**config.mk**
```make
export PLATFORM = asap7
export DESIGN_NAME = bsg_vanilla_instr_encoder_flat
export DESIGN_NICKNAME = d
export VERILOG_FILES = /design/src/rtl/bsg_vanilla_instr_encoder_if.sv /design/src/rtl/bsg_vanilla_instr_encoder.sv /design/src/flat_wrapper.sv
export SDC_FILE = /design/constraint.sdc
export NUM_CORES = 1
export LEC_CHECK = 0
export BUFFER_PORTS_ARGS = -buffer_cell BUFx2_ASAP7_75t_R
export CAP_MARGIN = 10
export CORE_ASPECT_RATIO = 0.75
export CORE_MARGIN = 0.75
export CORE_UTILIZATION = 45
export CORNER = BC
export DETAILED_ROUTE_END_ITERATION = 10
export PLACE_DENSITY = 0.7
export SYNTH_ARGS = -nofsm -noshare
export SYNTH_HDL_FRONTEND = slang
export SYNTH_SLANG_ARGS = --single-unit
```
**constraint.sdc**
```tcl
# times in ps, capacitances in fF
create_clock -name clk_i -period 270 [get_ports clk_i]
set_input_delay 13.5 -clock clk_i [delete_from_list [all_inputs] [get_ports clk_i]]
set_output_delay 13.5 -clock clk_i [all_outputs]
set_load 3 [all_outputs]
```
**src/rtl/bsg_vanilla_instr_encoder_if.sv**
```systemverilog
// Bundles the descriptor handshake (valid/ready) and the instruction output
// handshake (valid/yumi) of the vanilla instruction encoder.
interface bsg_vanilla_instr_encoder_if;
    // descriptor side
    logic        v_i;
    logic        ready_o;
    logic [2:0]  kind_i;
    logic [4:0]  rd_i;
    logic [4:0]  rs1_i;
    logic [4:0]  rs2_i;
    logic [2:0]  funct3_i;
    logic [6:0]  funct7_i;
    logic [31:0] imm_i;

    // instruction side
    logic        v_o;
    logic [31:0] instr_o;
    logic        err_o;
    logic        yumi_i;
    logic [15:0] count_o;

    // the encoder itself
    modport slave (
        input  v_i, kind_i, rd_i, rs1_i, rs2_i, funct3_i, funct7_i, imm_i, yumi_i,
        output ready_o, v_o, instr_o, err_o, count_o
    );

    // the producer/consumer driving the encoder
    modport master (
        output v_i, kind_i, rd_i, rs1_i, rs2_i, funct3_i, funct7_i, imm_i, yumi_i,
        input  ready_o, v_o, instr_o, err_o, count_o
    );
endinterface

```
**src/rtl/bsg_vanilla_instr_encoder.sv**
```systemverilog
// RV32 instruction encoder: turns decoded descriptors into instruction words.
// A 32-bit load-immediate that needs both halves becomes LUI followed by ADDI.
//
// state    | meaning
// ---------|-----------------------------------------------------------
// e_idle   | accepting descriptors whenever the output slot is free
// e_second | LUI of a two-word LI is in the slot; ADDI waits in second_r
module bsg_vanilla_instr_encoder (
    input  logic                              clk_i,
    input  logic                              reset_n_i,
    bsg_vanilla_instr_encoder_if.slave        bus
);

    localparam logic [2:0] kind_op     = 3'd0;
    localparam logic [2:0] kind_op_imm = 3'd1;
    localparam logic [2:0] kind_load   = 3'd2;
    localparam logic [2:0] kind_store  = 3'd3;
    localparam logic [2:0] kind_branch = 3'd4;
    localparam logic [2:0] kind_li     = 3'd5;
    localparam logic [2:0] kind_op_fp  = 3'd6;

    localparam logic [6:0] opc_op     = 7'b0110011;
    localparam logic [6:0] opc_op_imm = 7'b0010011;
    localparam logic [6:0] opc_load   = 7'b0000011;
    localparam logic [6:0] opc_store  = 7'b0100011;
    localparam logic [6:0] opc_branch = 7'b1100011;
    localparam logic [6:0] opc_lui    = 7'b0110111;
    localparam logic [6:0] opc_op_fp  = 7'b1010011;

    typedef enum logic {
        e_idle,
        e_second
    } state_e;

    state_e      state_r;
    logic        v_r;
    logic [31:0] instr_r;
    logic        err_r;
    logic [31:0] second_r;
    logic [15:0] count_r;

    logic [31:0] imm;
    logic        imm12_ok;
    logic        shamt_ok;
    logic        branch_ok;
    logic        is_shift;
    logic [19:0] li_hi;
    logic [11:0] li_lo;

    logic [31:0] enc_word;
    logic        enc_err;
    logic        enc_two;
    logic [31:0] enc_second;

    logic        slot_free;
    logic        accept;
    logic        yumi;

    assign imm = bus.imm_i;

    // Range checks expressed as sign-extension tests: the value fits when all
    // bits above the field agree with its top bit.
    assign imm12_ok  = (imm[31:11] == '0) || (imm[31:11] == '1);
    assign shamt_ok  = (imm[31:5] == '0);
    assign branch_ok = !imm[0] && ((imm[31:12] == '0) || (imm[31:12] == '1));
    assign is_shift  = (bus.funct3_i == 3'b001) || (bus.funct3_i == 3'b101);

    // (imm + 0x800) >> 12: the low 12-bit add carries out exactly when imm[11]=1,
    // which pre-compensates the sign extension ADDI applies to lo.
    assign li_hi = imm[31:12] + {19'd0, imm[11]};
    assign li_lo = imm[11:0];

    assign yumi      = bus.yumi_i;
    assign slot_free = !v_r || yumi;
    assign accept    = bus.v_i && bus.ready_o;

    assign bus.ready_o = (state_r == e_idle) && slot_free;
    assign bus.v_o     = v_r;
    assign bus.instr_o = instr_r;
    assign bus.err_o   = err_r;
    assign bus.count_o = count_r;

    // Encode the presented descriptor into the first (and possibly second) word.
    always_comb begin
        enc_word   = '0;
        enc_err    = 1'b0;
        enc_two    = 1'b0;
        enc_second = '0;
        unique case (bus.kind_i)
            kind_op: begin
                enc_word = {bus.funct7_i, bus.rs2_i, bus.rs1_i, bus.funct3_i, bus.rd_i, opc_op};
            end
            kind_op_fp: begin
                enc_word = {bus.funct7_i, bus.rs2_i, bus.rs1_i, bus.funct3_i, bus.rd_i, opc_op_fp};
            end
            kind_op_imm: begin
                if (is_shift) begin
                    enc_word = {bus.funct7_i, imm[4:0], bus.rs1_i, bus.funct3_i, bus.rd_i, opc_op_imm};
                    enc_err  = !shamt_ok;
                end else begin
                    enc_word = {imm[11:0], bus.rs1_i, bus.funct3_i, bus.rd_i, opc_op_imm};
                    enc_err  = !imm12_ok;
                end
            end
            kind_load: begin
                enc_word = {imm[11:0], bus.rs1_i, bus.funct3_i, bus.rd_i, opc_load};
                enc_err  = !imm12_ok;
            end
            kind_store: begin
                enc_word = {imm[11:5], bus.rs2_i, bus.rs1_i, bus.funct3_i, imm[4:0], opc_store};
                enc_err  = !imm12_ok;
            end
            kind_branch: begin
                enc_word = {imm[12], imm[10:5], bus.rs2_i, bus.rs1_i, bus.funct3_i,
                            imm[4:1], imm[11], opc_branch};
                enc_err  = !branch_ok;
            end
            kind_li: begin
                if (imm12_ok) begin
                    // ADDI rd, x0, lo
                    enc_word = {li_lo, 5'd0, 3'b000, bus.rd_i, opc_op_imm};
                end else if (li_lo == 12'd0) begin
                    enc_word = {li_hi, bus.rd_i, opc_lui};
                end else begin
                    enc_word   = {li_hi, bus.rd_i, opc_lui};
                    enc_two    = 1'b1;
                    // ADDI rd, rd, lo
                    enc_second = {li_lo, bus.rd_i, 3'b000, bus.rd_i, opc_op_imm};
                end
            end
            default: begin
                enc_word = '0;
                enc_err  = 1'b1;
            end
        endcase
    end

    // Sequencer and output slot: load on accept, drain on yumi, inject the ADDI half.
    always_ff @(posedge clk_i or negedge reset_n_i) begin
        if (!reset_n_i) begin
            state_r  <= e_idle;
            v_r      <= 1'b0;
            instr_r  <= '0;
            err_r    <= 1'b0;
            second_r <= '0;
        end else begin
            unique case (state_r)
                e_idle: begin
                    if (accept) begin
                        v_r     <= 1'b1;
                        instr_r <= enc_word;
                        err_r   <= enc_err;
                        if (enc_two) begin
                            second_r <= enc_second;
                            state_r  <= e_second;
                        end
                    end else if (slot_free) begin
                        v_r <= 1'b0;
                    end
                end
                e_second: begin
                    if (slot_free) begin
                        v_r     <= 1'b1;
                        instr_r <= second_r;
                        err_r   <= 1'b0;
                        state_r <= e_idle;
                    end
                end
                default: begin
                    state_r <= e_idle;
                end
            endcase
        end
    end

    // Count consumed words; 16-bit wrap is intentional.
    always_ff @(posedge clk_i or negedge reset_n_i) begin
        if (!reset_n_i) begin
            count_r <= '0;
        end else if (v_r && yumi) begin
            count_r <= count_r + 16'd1;
        end
    end

endmodule

```
**src/flat_wrapper.sv**
```systemverilog
// flat-port wrapper written by rule: the top's interface ports become plain ports
module bsg_vanilla_instr_encoder_flat 
  (clk_i, reset_n_i, bus_v_i, bus_kind_i, bus_rd_i, bus_rs1_i, bus_rs2_i, bus_funct3_i, bus_funct7_i, bus_imm_i, bus_yumi_i, bus_ready_o, bus_v_o, bus_instr_o, bus_err_o, bus_count_o);
  bsg_vanilla_instr_encoder_if bus_i ();
  input  logic clk_i;
  input  logic reset_n_i;
  input wire logic [$bits(bus_i.v_i)-1:0] bus_v_i;
  input wire logic [$bits(bus_i.kind_i)-1:0] bus_kind_i;
  input wire logic [$bits(bus_i.rd_i)-1:0] bus_rd_i;
  input wire logic [$bits(bus_i.rs1_i)-1:0] bus_rs1_i;
  input wire logic [$bits(bus_i.rs2_i)-1:0] bus_rs2_i;
  input wire logic [$bits(bus_i.funct3_i)-1:0] bus_funct3_i;
  input wire logic [$bits(bus_i.funct7_i)-1:0] bus_funct7_i;
  input wire logic [$bits(bus_i.imm_i)-1:0] bus_imm_i;
  input wire logic [$bits(bus_i.yumi_i)-1:0] bus_yumi_i;
  output wire logic [$bits(bus_i.ready_o)-1:0] bus_ready_o;
  output wire logic [$bits(bus_i.v_o)-1:0] bus_v_o;
  output wire logic [$bits(bus_i.instr_o)-1:0] bus_instr_o;
  output wire logic [$bits(bus_i.err_o)-1:0] bus_err_o;
  output wire logic [$bits(bus_i.count_o)-1:0] bus_count_o;
  assign bus_i.v_i = bus_v_i;
  assign bus_i.kind_i = bus_kind_i;
  assign bus_i.rd_i = bus_rd_i;
  assign bus_i.rs1_i = bus_rs1_i;
  assign bus_i.rs2_i = bus_rs2_i;
  assign bus_i.funct3_i = bus_funct3_i;
  assign bus_i.funct7_i = bus_funct7_i;
  assign bus_i.imm_i = bus_imm_i;
  assign bus_i.yumi_i = bus_yumi_i;
  assign bus_ready_o = bus_i.ready_o;
  assign bus_v_o = bus_i.v_o;
  assign bus_instr_o = bus_i.instr_o;
  assign bus_err_o = bus_i.err_o;
  assign bus_count_o = bus_i.count_o;
  bsg_vanilla_instr_encoder u_core (.clk_i(clk_i), .reset_n_i(reset_n_i), .bus(bus_i));
endmodule
```
==> results of run 1 <==
-- per-layer routing --
metal,global-route usage,wire length (µm),vias to the layer above
M7,0,0,-
M6,0,0,0
M5,0.0316,61,2
M4,0.0466,213,85
M3,0.198,694,437
M2,0.259,570,2892
M1,-,-,1969
-- worst max-delay path, delay by kind of cell, from the launching register on --
kind	cells	cell delay [ps]
and+or+nand+nor	4	170
DFF	1	49
xor gates and xnor gates	1	10
-- path summary, 6_finish.rpt --
check / end / slack (ps) / start / cells past startpoint
max: u_core.bus.count_o[11]$_DFFE_PN0P_ / 25 / u_core.bus.count_o[2]$_DFFE_PN0P_ / 5
max in group asynchronous: u_core.bus.instr_o[22]$_DFFE_PN0P_ / 194 / reset_n_i / 5
min in group asynchronous: u_core.bus.instr_o[13]$_DFFE_PN0P_ / 7 / reset_n_i / 5
max reg2reg: u_core.bus.count_o[11]$_DFFE_PN0P_ / 25 / u_core.bus.count_o[2]$_DFFE_PN0P_ / 5
min reg2reg: u_core.second_r[4]$_DFFE_PN0P_ / 38 / u_core.second_r[4]$_DFFE_PN0P_ / 1
min: u_core.bus.instr_o[21]$_DFFE_PN0P_ / 5 / bus_imm_i[1] / 4
-- repair_timing --
action / 4_1_cts / 5_1_grt
endpoints found under the setup margin: 0 / 0
endpoints found under the hold margin: 39 / 0
hold buffers: 50 / 0
-- logic make-up (layout without fill, tap and decap cells) --
group,after synthesis,in the layout,synth area share
compound gates,135,135,0.244
simple gates,132,132,0.199
buf+inv,85,242,0.0727
flops,67,67,0.403
xor+xnor,31,31,0.0797
other cells,2,68,0.00139
-- power groups by stage --
stage	Combinational [mW]	Sequential (mW)	Clock (mW)
final	0.479	0.511	0.282
after floorplan	0.332	0.510	0
after CTS	0.480	0.511	0.284
after global routing	0.501	0.516	0.295
after detailed placement	0.463	0.520	0
after global placement	0.459	0.516	0
-- stage by stage --
stage / util / total power, mW
after floorplan: - / 0.841
final: 0.591 / 1.27
after detailed placement: 0.551 / 0.983
after global routing: 0.591 / 1.31
after global placement: 0.551 / 0.976
after CTS: 0.591 / 1.28
-- cells in the final DEF, fill, tap and decap left out, types with 4 or more instances in the layout --
cell type | synthesis | layout
AND2x2 | 24 | 24
AND3x1 | 22 | 22
AND4x1 | 7 | 7
AND5x1 | 4 | 4
AO21x1 | 42 | 42
AO221x1 | 22 | 22
AO22x1 | 5 | 5
AO32x1 | 8 | 8
AOI21x1 | 10 | 10
BUFx2 | 24 | 164
BUFx4 | 0 | 9
DFFASRHQNx1 | 67 | 67
INVx1 | 58 | 58
NAND2x1 | 17 | 17
NOR2x1 | 23 | 23
OA211x2 | 9 | 9
OA21x2 | 25 | 25
OAI21x1 | 6 | 6
OR3x1 | 8 | 8
OR4x1 | 11 | 11
OR5x1 | 5 | 5
TIEHIx1 | 1 | 67
XNOR2x2 | 15 | 15
XOR2x2 | 13 | 13
-- final cells by class --
type | count | area (µm²) | share of cell area
Tie cell | 68 | 2.97 | 0.0370
Clock buffer | 13 | 1.63 | 0.0203
Multi-Input combinational cell | 298 | 32.9 | 0.410
Timing Repair Buffer | 169 | 12.6 | 0.157
Inverter | 59 | 2.60 | 0.0323
Clock inverter | 1 | 0.0729 | 0.000908
Tap cell | 74 | 2.16 | 0.0269
Sequential cell | 67 | 25.4 | 0.316
-- sequential cells by signal, summed over array words and instances (netlist names) --
register            count
u_core.bus.instr_o     30
u_core.bus.v_o          1
u_core.bus.count_o     16
u_core.state_r          1
u_core.second_r        18
u_core.bus.err_o        1
==> impl_results.md, run 1 <==
* Outcome: complete, no violations
* Area growth from synthesis to layout at 27.6%
* Residual DRC at 0
* Drt wl/cell at 2.05 µm
* Seq/Total Area, Yosys at 0.403
* Number of global-route vias before repair at 4906
* Largest net degree at the start of global routing at 63
* Library cells used by synthesis at 38
* Clock share of power at 0.221
* First-pass GRT wire length at 2420 µm
* Clock sinks at 67
* Final antenna-violating net count at 0
* HPWL after DPL at 1170 µm
* Critical Path RT at 303 ps
* Vias post-DR at 5385
* Synth Area per Inst at 0.139 µm²
* Final min period at 245 ps
* Sequential power share at 0.402
* Drt first-iter violations at 162
* Final Hold Fails at 0
* Fin crit share at 0.907
* Number of vias per cell at 7.19
* Initial core utilization at 0.463
* Crit path kind: reg -> reg
* Async S/R FF share, synth at 1.00
* H-tree levels at 3
* Setup Skew at 2.61 ps
* Core Area at 136 µm²
* Die Width at 15.2 µm
* PwrDens at 15800 mW/mm²
* Crit. End Element: flop
* Gr usage total at 0.108
* Clock transition at path regs at 15 ps
* Fillers at 746
* Root Driver: BUFx4
* Die area at 178 µm²
* Cell Area, Synth at 63.0 µm²
* # port buffers at 113
* # nets final at 736
* Sum Neg Setup Slack at 0 ps
* #FFs+latches synth at 67
* CP dominant cell by count: OR5x1
* Slowest stage delay, CP at 49 ps
* CTS Buffer Depth at 2
* Highest net fanout along the worst path at 8
* Worst endpoint data arrival time at 278 ps
* I/O Pins at 115
* GP Congestion at 0.633
* CTS resizes at 0
* Prevailing post-synth register cell: DFFASRHQNx1
* Cts bufs inserted at 9
* Unrepaired setup endpoints after global routing: false
* Max Cap Violations at 0
* Internal at 0.838 mW
* Synth top area share at 0.403
* CTS tree: built
* DP Cell Count at 685
* Worst vdd ir at 3.26 mV
* Setup bufs post-CTS at 0
* Dominant cells by area after synthesis: DFFASRHQNx1, AO21x1, AO221x1
* Clock insertion delay at the later pin of the skew report at 47 ps
* Yosys warnings at 1
* Endpoints failing setup at 0
* Switching Power at 0.434 mW
* Logic pwr share at 0.377
* Post-Synthesis Cells at 452
* Hold Worst Slack at 4.64 ps
* Final setup margin at 25.2 ps
* Biggest area consumer among synthesized cells: DFFASRHQNx1
* Grt total ovfl at 0
* Slew Limit Fails at 0
* Worst hold path type: in -> reg
* Sw frac at 0.341
* Detailed Route WL at 1540 µm
* Startpoint Class: flop
* Setup slack at placement at 29.2 ps
* Post-DP Area at 75.0 µm²
* Slew HR at 0.492
* Share of cells above drive strength 1 at 0.418
* Slowest cell on crit path: DFFASRHQNx1
* Fmax at 4.08 GHz
* Cell Chain, Critical Path: OR5x1 > OR5x1 > OR3x1 > OR3x4 > XNOR2x1
* Most frequent cells after synthesis: DFFASRHQNx1, INVx1, AO21x1
* Die height at 11.7 µm
* Non-filler cells, final at 749
* Count leader, synth: DFFASRHQNx1
* Ant. Diodes at 0
* Worst-margin pin slew at 163 ps
* Static Leakage at 40.5 nW
* Placement Rows at 37
* Post-route cell area at 80.3 µm²
* First drt pass iteration count at 4
No activity file was read; power rests on OpenSTA's default activity.
==> run 2: changes to the inputs <==
--- a/config.mk
+++ b/config.mk
@@ -11,7 +11,9 @@
 export CORE_MARGIN = 0.75
 export CORE_UTILIZATION = 45
 export CORNER = BC
+export CTS_CLUSTER_SIZE = 30
 export DETAILED_ROUTE_END_ITERATION = 10
+export MAX_ROUTING_LAYER = M5
 export PLACE_DENSITY = 0.7
 export SYNTH_ARGS = -nofsm -noshare
 export SYNTH_HDL_FRONTEND = slang
==> impl_results.md, run 2 (synthesized netlist as in run 1, its figures left out) <==
* Die area at 178 µm² (unchanged)
* Endpoints failing setup at 0 (unchanged)
* Clock insertion delay at the later pin of the skew report at 47 ps (about the same)
* Ant. Diodes at 0 (unchanged)
* Max Cap Violations at 0 (unchanged)
* Slew HR at 0.477 (-0.0151)
* Slew Limit Fails at 0 (unchanged)
* Setup Skew at 2.82 ps (+0.209 ps)
* Grt total ovfl at 0 (unchanged)
* Placement Rows at 37 (unchanged)
* Number of global-route vias before repair at 4930 (+0.49%)
* Initial core utilization at 0.463 (unchanged)
* Drt first-iter violations at 132 (-19%)
* Worst hold path type: in -> reg
* Cts bufs inserted at 9 (unchanged)
* Share of cells above drive strength 1 at 0.419 (+0.00172)
* Largest register FFs at 30 (unchanged)
* Die height at 11.7 µm (unchanged)
* Root Driver: BUFx4
* Highest net fanout along the worst path at 25 (+17)
* Sum Neg Setup Slack at 0 ps (unchanged)
* Fin crit share at 0.908 (about the same)
* Routed M2 length at 610 µm (+7.0%)
* Critical Path RT at 303 ps (about the same)
* Outcome: complete, no violations
* First-pass GRT wire length at 2400 µm (-0.58%)
* Detailed Route WL at 1530 µm (-0.58%)
* # nets final at 736 (unchanged)
* # port buffers at 113 (unchanged)
* DP Cell Count at 685 (unchanged)
* Residual DRC at 0 (unchanged)
* Routed wl M3 at 680 µm (-2.0%)
* Clock transition at path regs at 17 ps (+2 ps)
* Crit path launch: u_core.state_r$_DFF_PN0_
* Worst-margin pin slew at 168 ps (+4.85 ps)
* Hold Startpoint: bus_imm_i[7]
* Fmax at 4.08 GHz (about the same)
* Final antenna-violating net count at 0 (unchanged)
* Die Width at 15.2 µm (unchanged)
* Reg2reg setup slack at 25 ps (about the same)
* Worst R2R Start: u_core.state_r$_DFF_PN0_
* Drt wl/cell at 2.04 µm (-0.85%)
* Final Hold Fails at 0 (unchanged)
* Vias post-DR at 5364 (-0.39%)
* Clock sinks at 67 (unchanged)
* Static Leakage at 40.7 nW (+0.66%)
* Crit path kind: reg -> reg
* Fillers at 752 (+0.80%)
* Largest net degree at the start of global routing at 63 (unchanged)
* Core Area at 136 µm² (unchanged)
* HPWL after DPL at 1160 µm (-0.63%)
* Most common cell after layout, fill and taps aside: BUFx2
* CTS Buffer Depth at 2 (unchanged)
* CTS resizes at 0 (unchanged)
* Total power at 1.30 mW (+2.5%)
* Worst endpoint data arrival time at 278 ps (about the same)
* Worst vdd ir at 3.96 mV (+22%)
* Area growth from synthesis to layout at 28.1%
* CTS tree: built
* First drt pass iteration count at 4 (unchanged)
* I/O Pins at 115 (unchanged)
* Gr usage total at 0.139 (+0.0313)
* Number of vias per cell at 7.14 (-0.66%)
* Non-filler cells, final at 751 (+0.27%)
* Final min period at 245 ps (+0.190 ps)
* GP Congestion at 0.733 (+16%)
* Commonest cells after routing, fill and taps aside: BUFx2, DFFASRHQNx1, TIEHIx1
* M4 WL post-DR at 173 µm (-19%)
* PwrDens at 16200 mW/mm² (+2.1%)
* H-tree levels at 3 (unchanged)
* Unrepaired setup endpoints after global routing: false
* Crit. End Element: flop
* Startpoint Class: flop
run 2: cell count changes in the layout (fill, tap and decap cells not counted):
cell	delta
BUFx2	-1
BUFx12	-1
INVx5	+1
BUFx8	+3
run 2: worst paths after layout:
path / depth (start not counted) / to
max: 7 / u_core.second_r[21]$_DFFE_PN0P_
min in group asynchronous: 5 / u_core.bus.count_o[1]$_DFFE_PN0P_
max in group asynchronous: 5 / u_core.second_r[21]$_DFFE_PN0P_
max reg2reg: 7 / u_core.second_r[21]$_DFFE_PN0P_
min reg2reg: 1 / u_core.second_r[4]$_DFFE_PN0P_
min: 4 / u_core.second_r[27]$_DFFE_PN0P_
run 2: power by group:
| part | switching, mW | internal (mW) |
|---|---|---|
| Clock | 0.139 | 0.175 |
| Sequential | 0.0651 | 0.445 |
| Combinational | 0.238 | 0.241 |
run 2: per-stage QoR:
stage | hold WS, ps | area (µm²) | worst slack (ps) | util
after floorplan | -3.40 | 65.8 | 44.0 | -
after global placement | 15.5 | 75.0 | 35.8 | 0.551
after detailed placement | 16.2 | 75.0 | 29.3 | 0.551
after CTS | 3.09 | 80.6 | 25.5 | 0.593
after global routing | 2.88 | 80.6 | 20.5 | 0.593
final | 4.22 | 80.6 | 25.0 | 0.593
run 2: layout make-up:
type,instances,area (µm²),share of cell area
timing repair buffer,169,12.6,0.156
clock inverter,2,0.175,0.00217
tie,68,2.97,0.0369
inverter,59,2.60,0.0322
multi-input combinational,298,32.9,0.408
sequential,67,25.4,0.315
tap,74,2.16,0.0268
clock buffer,14,1.85,0.0230
run 2: layer usage:
metal	vias to the layer above	GRT usage	part of all wire
M1	1971	-	-
M2	2893	0.271	0.40
M3	416	0.195	0.44
M4	84	0.0321	0.11
M5	0	0.0301	0.043
M6	0	-	0
M7	-	-	0
run 2: worst max-delay path, stage by stage, from the launching register on:
cell,delay [ps]
DFFASRHQNx1,67
OA211x2,50
AND3x1,25
OAI21x1,12
NOR3x1,18
BUFx6f,23
NOR2x1,12
AO21x1,13
run 2: timing repair:
| item | 4_1_cts | 5_1_grt |
|---|---|---|
| endpoints found under the hold margin | 39 | 0 |
| setup buffers | 0 | 0 |
| hold buffers | 50 | 0 |
==> run 3: changes to the inputs <==
--- a/config.mk
+++ b/config.mk
@@ -9,12 +9,12 @@
 export CAP_MARGIN = 10
 export CORE_ASPECT_RATIO = 0.75
 export CORE_MARGIN = 0.75
-export CORE_UTILIZATION = 45
+export CORE_UTILIZATION = 50
 export CORNER = BC
 export CTS_CLUSTER_SIZE = 30
 export DETAILED_ROUTE_END_ITERATION = 10
 export MAX_ROUTING_LAYER = M5
-export PLACE_DENSITY = 0.7
+export PLACE_DENSITY = 0.76
 export SYNTH_ARGS = -nofsm -noshare
 export SYNTH_HDL_FRONTEND = slang
 export SYNTH_SLANG_ARGS = --single-unit
==> constraint.sdc (replaced) <==
# times in ps, capacitances in fF
create_clock -name clk_i -period 310 [get_ports clk_i]
set_input_delay 15.5 -clock clk_i [delete_from_list [all_inputs] [get_ports clk_i]]
set_output_delay 15.5 -clock clk_i [all_outputs]
set_load 3 [all_outputs]
==> impl_results.md, run 3 (synthesized netlist as in run 1, its figures left out) <==
* Internal at 0.747 mW (-13%)
* Worst endpoint data arrival time at 276 ps (-2 ps)
* CTS resizes at 0 (unchanged)
* # port buffers at 113 (unchanged)
* Total power at 1.13 mW (-13%)
* Outcome: complete, no violations
* Die Width at 14.5 µm (-4.6%)
* Cts bufs inserted at 9 (unchanged)
* Endpoints failing setup at 0 (unchanged)
* Core Area at 122 µm² (-10%)
* Root Driver: BUFx4
* Sw frac at 0.340 (about the same)
* H-tree levels at 3 (unchanged)
* PwrDens at 14200 mW/mm² (-12%)
* HPWL after DPL at 1150 µm (-1.2%)
* Clock insertion delay at the later pin of the skew report at 46 ps (about the same)
* Final Hold Fails at 0 (unchanged)
* Gr usage total at 0.149 (+0.00981)
* Worst hold path type: in -> reg
* Clock sinks at 67 (unchanged)
* Crit path kind: reg -> reg
* Setup bufs post-CTS at 0 (unchanged)
* Grt total ovfl at 0 (unchanged)
* Worst R2R Start: u_core.bus.v_o$_DFFE_PN0P_
* Drt wl/cell at 2.04 µm (+0.11%)
* Sum Neg Setup Slack at 0 ps (unchanged)
* Switching Power at 0.384 mW (-13%)
* Final min period at 243 ps (-1.89 ps)
* Crit-path leading delay family: simple AND/OR/NAND/NOR gates
* Static Leakage at 40.0 nW (-1.7%)
* Slowest cell on crit path: DFFASRHQNx1
* First-pass GRT wire length at 2370 µm (-1.3%)
* GP Congestion at 0.690 (-6.0%)
* Highest net fanout along the worst path at 8 (-68%)
* Die height at 11.2 µm (-4.5%)
* Hold Startpoint: bus_funct7_i[4]
* Fin crit share at 0.784 (-0.123)
* Detailed Route WL at 1500 µm (-2.0%)
* Startpoint Class: flop
* Critical Path RT at 343 ps (+40 ps)
* Largest net degree at the start of global routing at 68 (+7.9%)
* Die area at 162 µm² (-8.9%)
* Final antenna-violating net count at 0 (unchanged)
* CP dominant cell by count: OR5x1
* Logic pwr share at 0.365 (-0.002)
* # nets final at 725 (-1.5%)
* Worst vdd ir at 3.94 mV (-0.40%)
* Number of global-route vias before repair at 4922 (-0.16%)
* Slew HR at 0.287 (-0.190)
* Residual DRC at 0 (unchanged)
* Worst-margin pin slew at 228 ps (+60.7 ps)
* Initial core utilization at 0.516 (+0.0531)
* Fmax at 4.11 GHz (+0.78%)
* Crit path launch: u_core.bus.v_o$_DFFE_PN0P_
* Max Cap Violations at 0 (unchanged)
* Drt first-iter violations at 141 (+6.8%)
* Sequential power share at 0.394 (+0.003)
* First drt pass iteration count at 4 (unchanged)
* Commonest cells after routing, fill and taps aside: BUFx2, DFFASRHQNx1, TIEHIx1
* Unrepaired setup endpoints after global routing: false
* Cell Chain, Critical Path: OR5x1 > OR5x1 > OR3x1 > OR3x4 > XNOR2x1
* Vias post-DR at 5358 (-0.11%)
* Crit. End Element: flop
* Setup Skew at 2.45 ps (-0.373 ps)
* WP buf/inv at 0 (-1)
* Area growth from synthesis to layout at 26.2%
* Number of vias per cell at 7.29 (+2.1%)
* Clock transition at path regs at 16 ps (about the same)
* Slew Limit Fails at 0 (unchanged)
* Most common cell after layout, fill and taps aside: BUFx2
* Placement Rows at 35 (-5.4%)
* Share of cells above drive strength 1 at 0.409 (-0.0105)
* I/O Pins at 115 (unchanged)
* CTS tree: built
* Largest register FFs at 30 (unchanged)
* CTS Buffer Depth at 2 (unchanged)
* Slowest stage delay, CP at 52 ps (-15 ps)
* Clock share of power at 0.241 (about the same)
* Post-CTS Hold Fix Bufs at 35 (-30%)
* Ant. Diodes at 0 (unchanged)
run 3: per-layer routing:
| metal | track usage | routed length [µm] | up-vias |
|---|---|---|---|
| M1 | - | - | 1948 |
| M2 | 0.280 | 551 | 2845 |
| M3 | 0.211 | 674 | 484 |
| M4 | 0.0350 | 197 | 81 |
| M5 | 0.0379 | 75 | 0 |
| M6 | - | 0 | 0 |
| M7 | - | 0 | - |
run 3: stage by stage:
step                area, µm²  hold slack, ps  setup slack, ps  cells   util
global placement         74.7            33.2             75.7    681  0.612
finish                   79.5            1.43             66.8    735  0.652
CTS                      79.2           0.125             67.9    731  0.649
global route             79.5          0.0151             62.3    735  0.652
floorplan                65.8           -1.40             84.0    518      -
detailed placement       74.7            33.4             70.1    681  0.612
run 3: power by group through the flow:
stage	sequential, mW	combinational (mW)	clock [mW]
finish	0.445	0.413	0.273
global route	0.449	0.431	0.284
CTS	0.445	0.412	0.274
detailed placement	0.452	0.401	0
global placement	0.450	0.397	0
floorplan	0.444	0.289	0
run 3: area by class of cell:
| class | instances | area, µm² |
|---|---|---|
| Tie cell | 68 | 2.97 |
| Sequential cell | 67 | 25.4 |
| Inverter | 59 | 2.60 |
| Tap cell | 70 | 2.04 |
| Clock inverter | 2 | 0.175 |
| Timing Repair Buffer | 158 | 11.6 |
| Fill cell | 684 | 42.5 |
| Clock buffer | 13 | 1.79 |
| Multi-Input combinational cell | 298 | 32.9 |
run 3: path summary, 6_finish.rpt:
path / cells after the start / end / slack (ps)
max: 5 / u_core.bus.count_o[11]$_DFFE_PN0P_ / 67
min: 3 / u_core.bus.instr_o[29]$_DFFE_PN0P_ / 1
max reg2reg: 5 / u_core.bus.count_o[11]$_DFFE_PN0P_ / 67
min reg2reg: 1 / u_core.second_r[4]$_DFFE_PN0P_ / 37
max in group asynchronous: 1 / u_core.bus.instr_o[24]$_DFFE_PN0P_ / 250
min in group asynchronous: 1 / u_core.bus.count_o[1]$_DFFE_PN0P_ / 12
run 3: worst register-to-register path, delay by kind of cell, from the launching register on:
kind / cells / stage delay [ps]
flip-flops: 1 / 52
XOR/XNOR: 1 / 10
AND/OR/NAND/NOR: 4 / 168
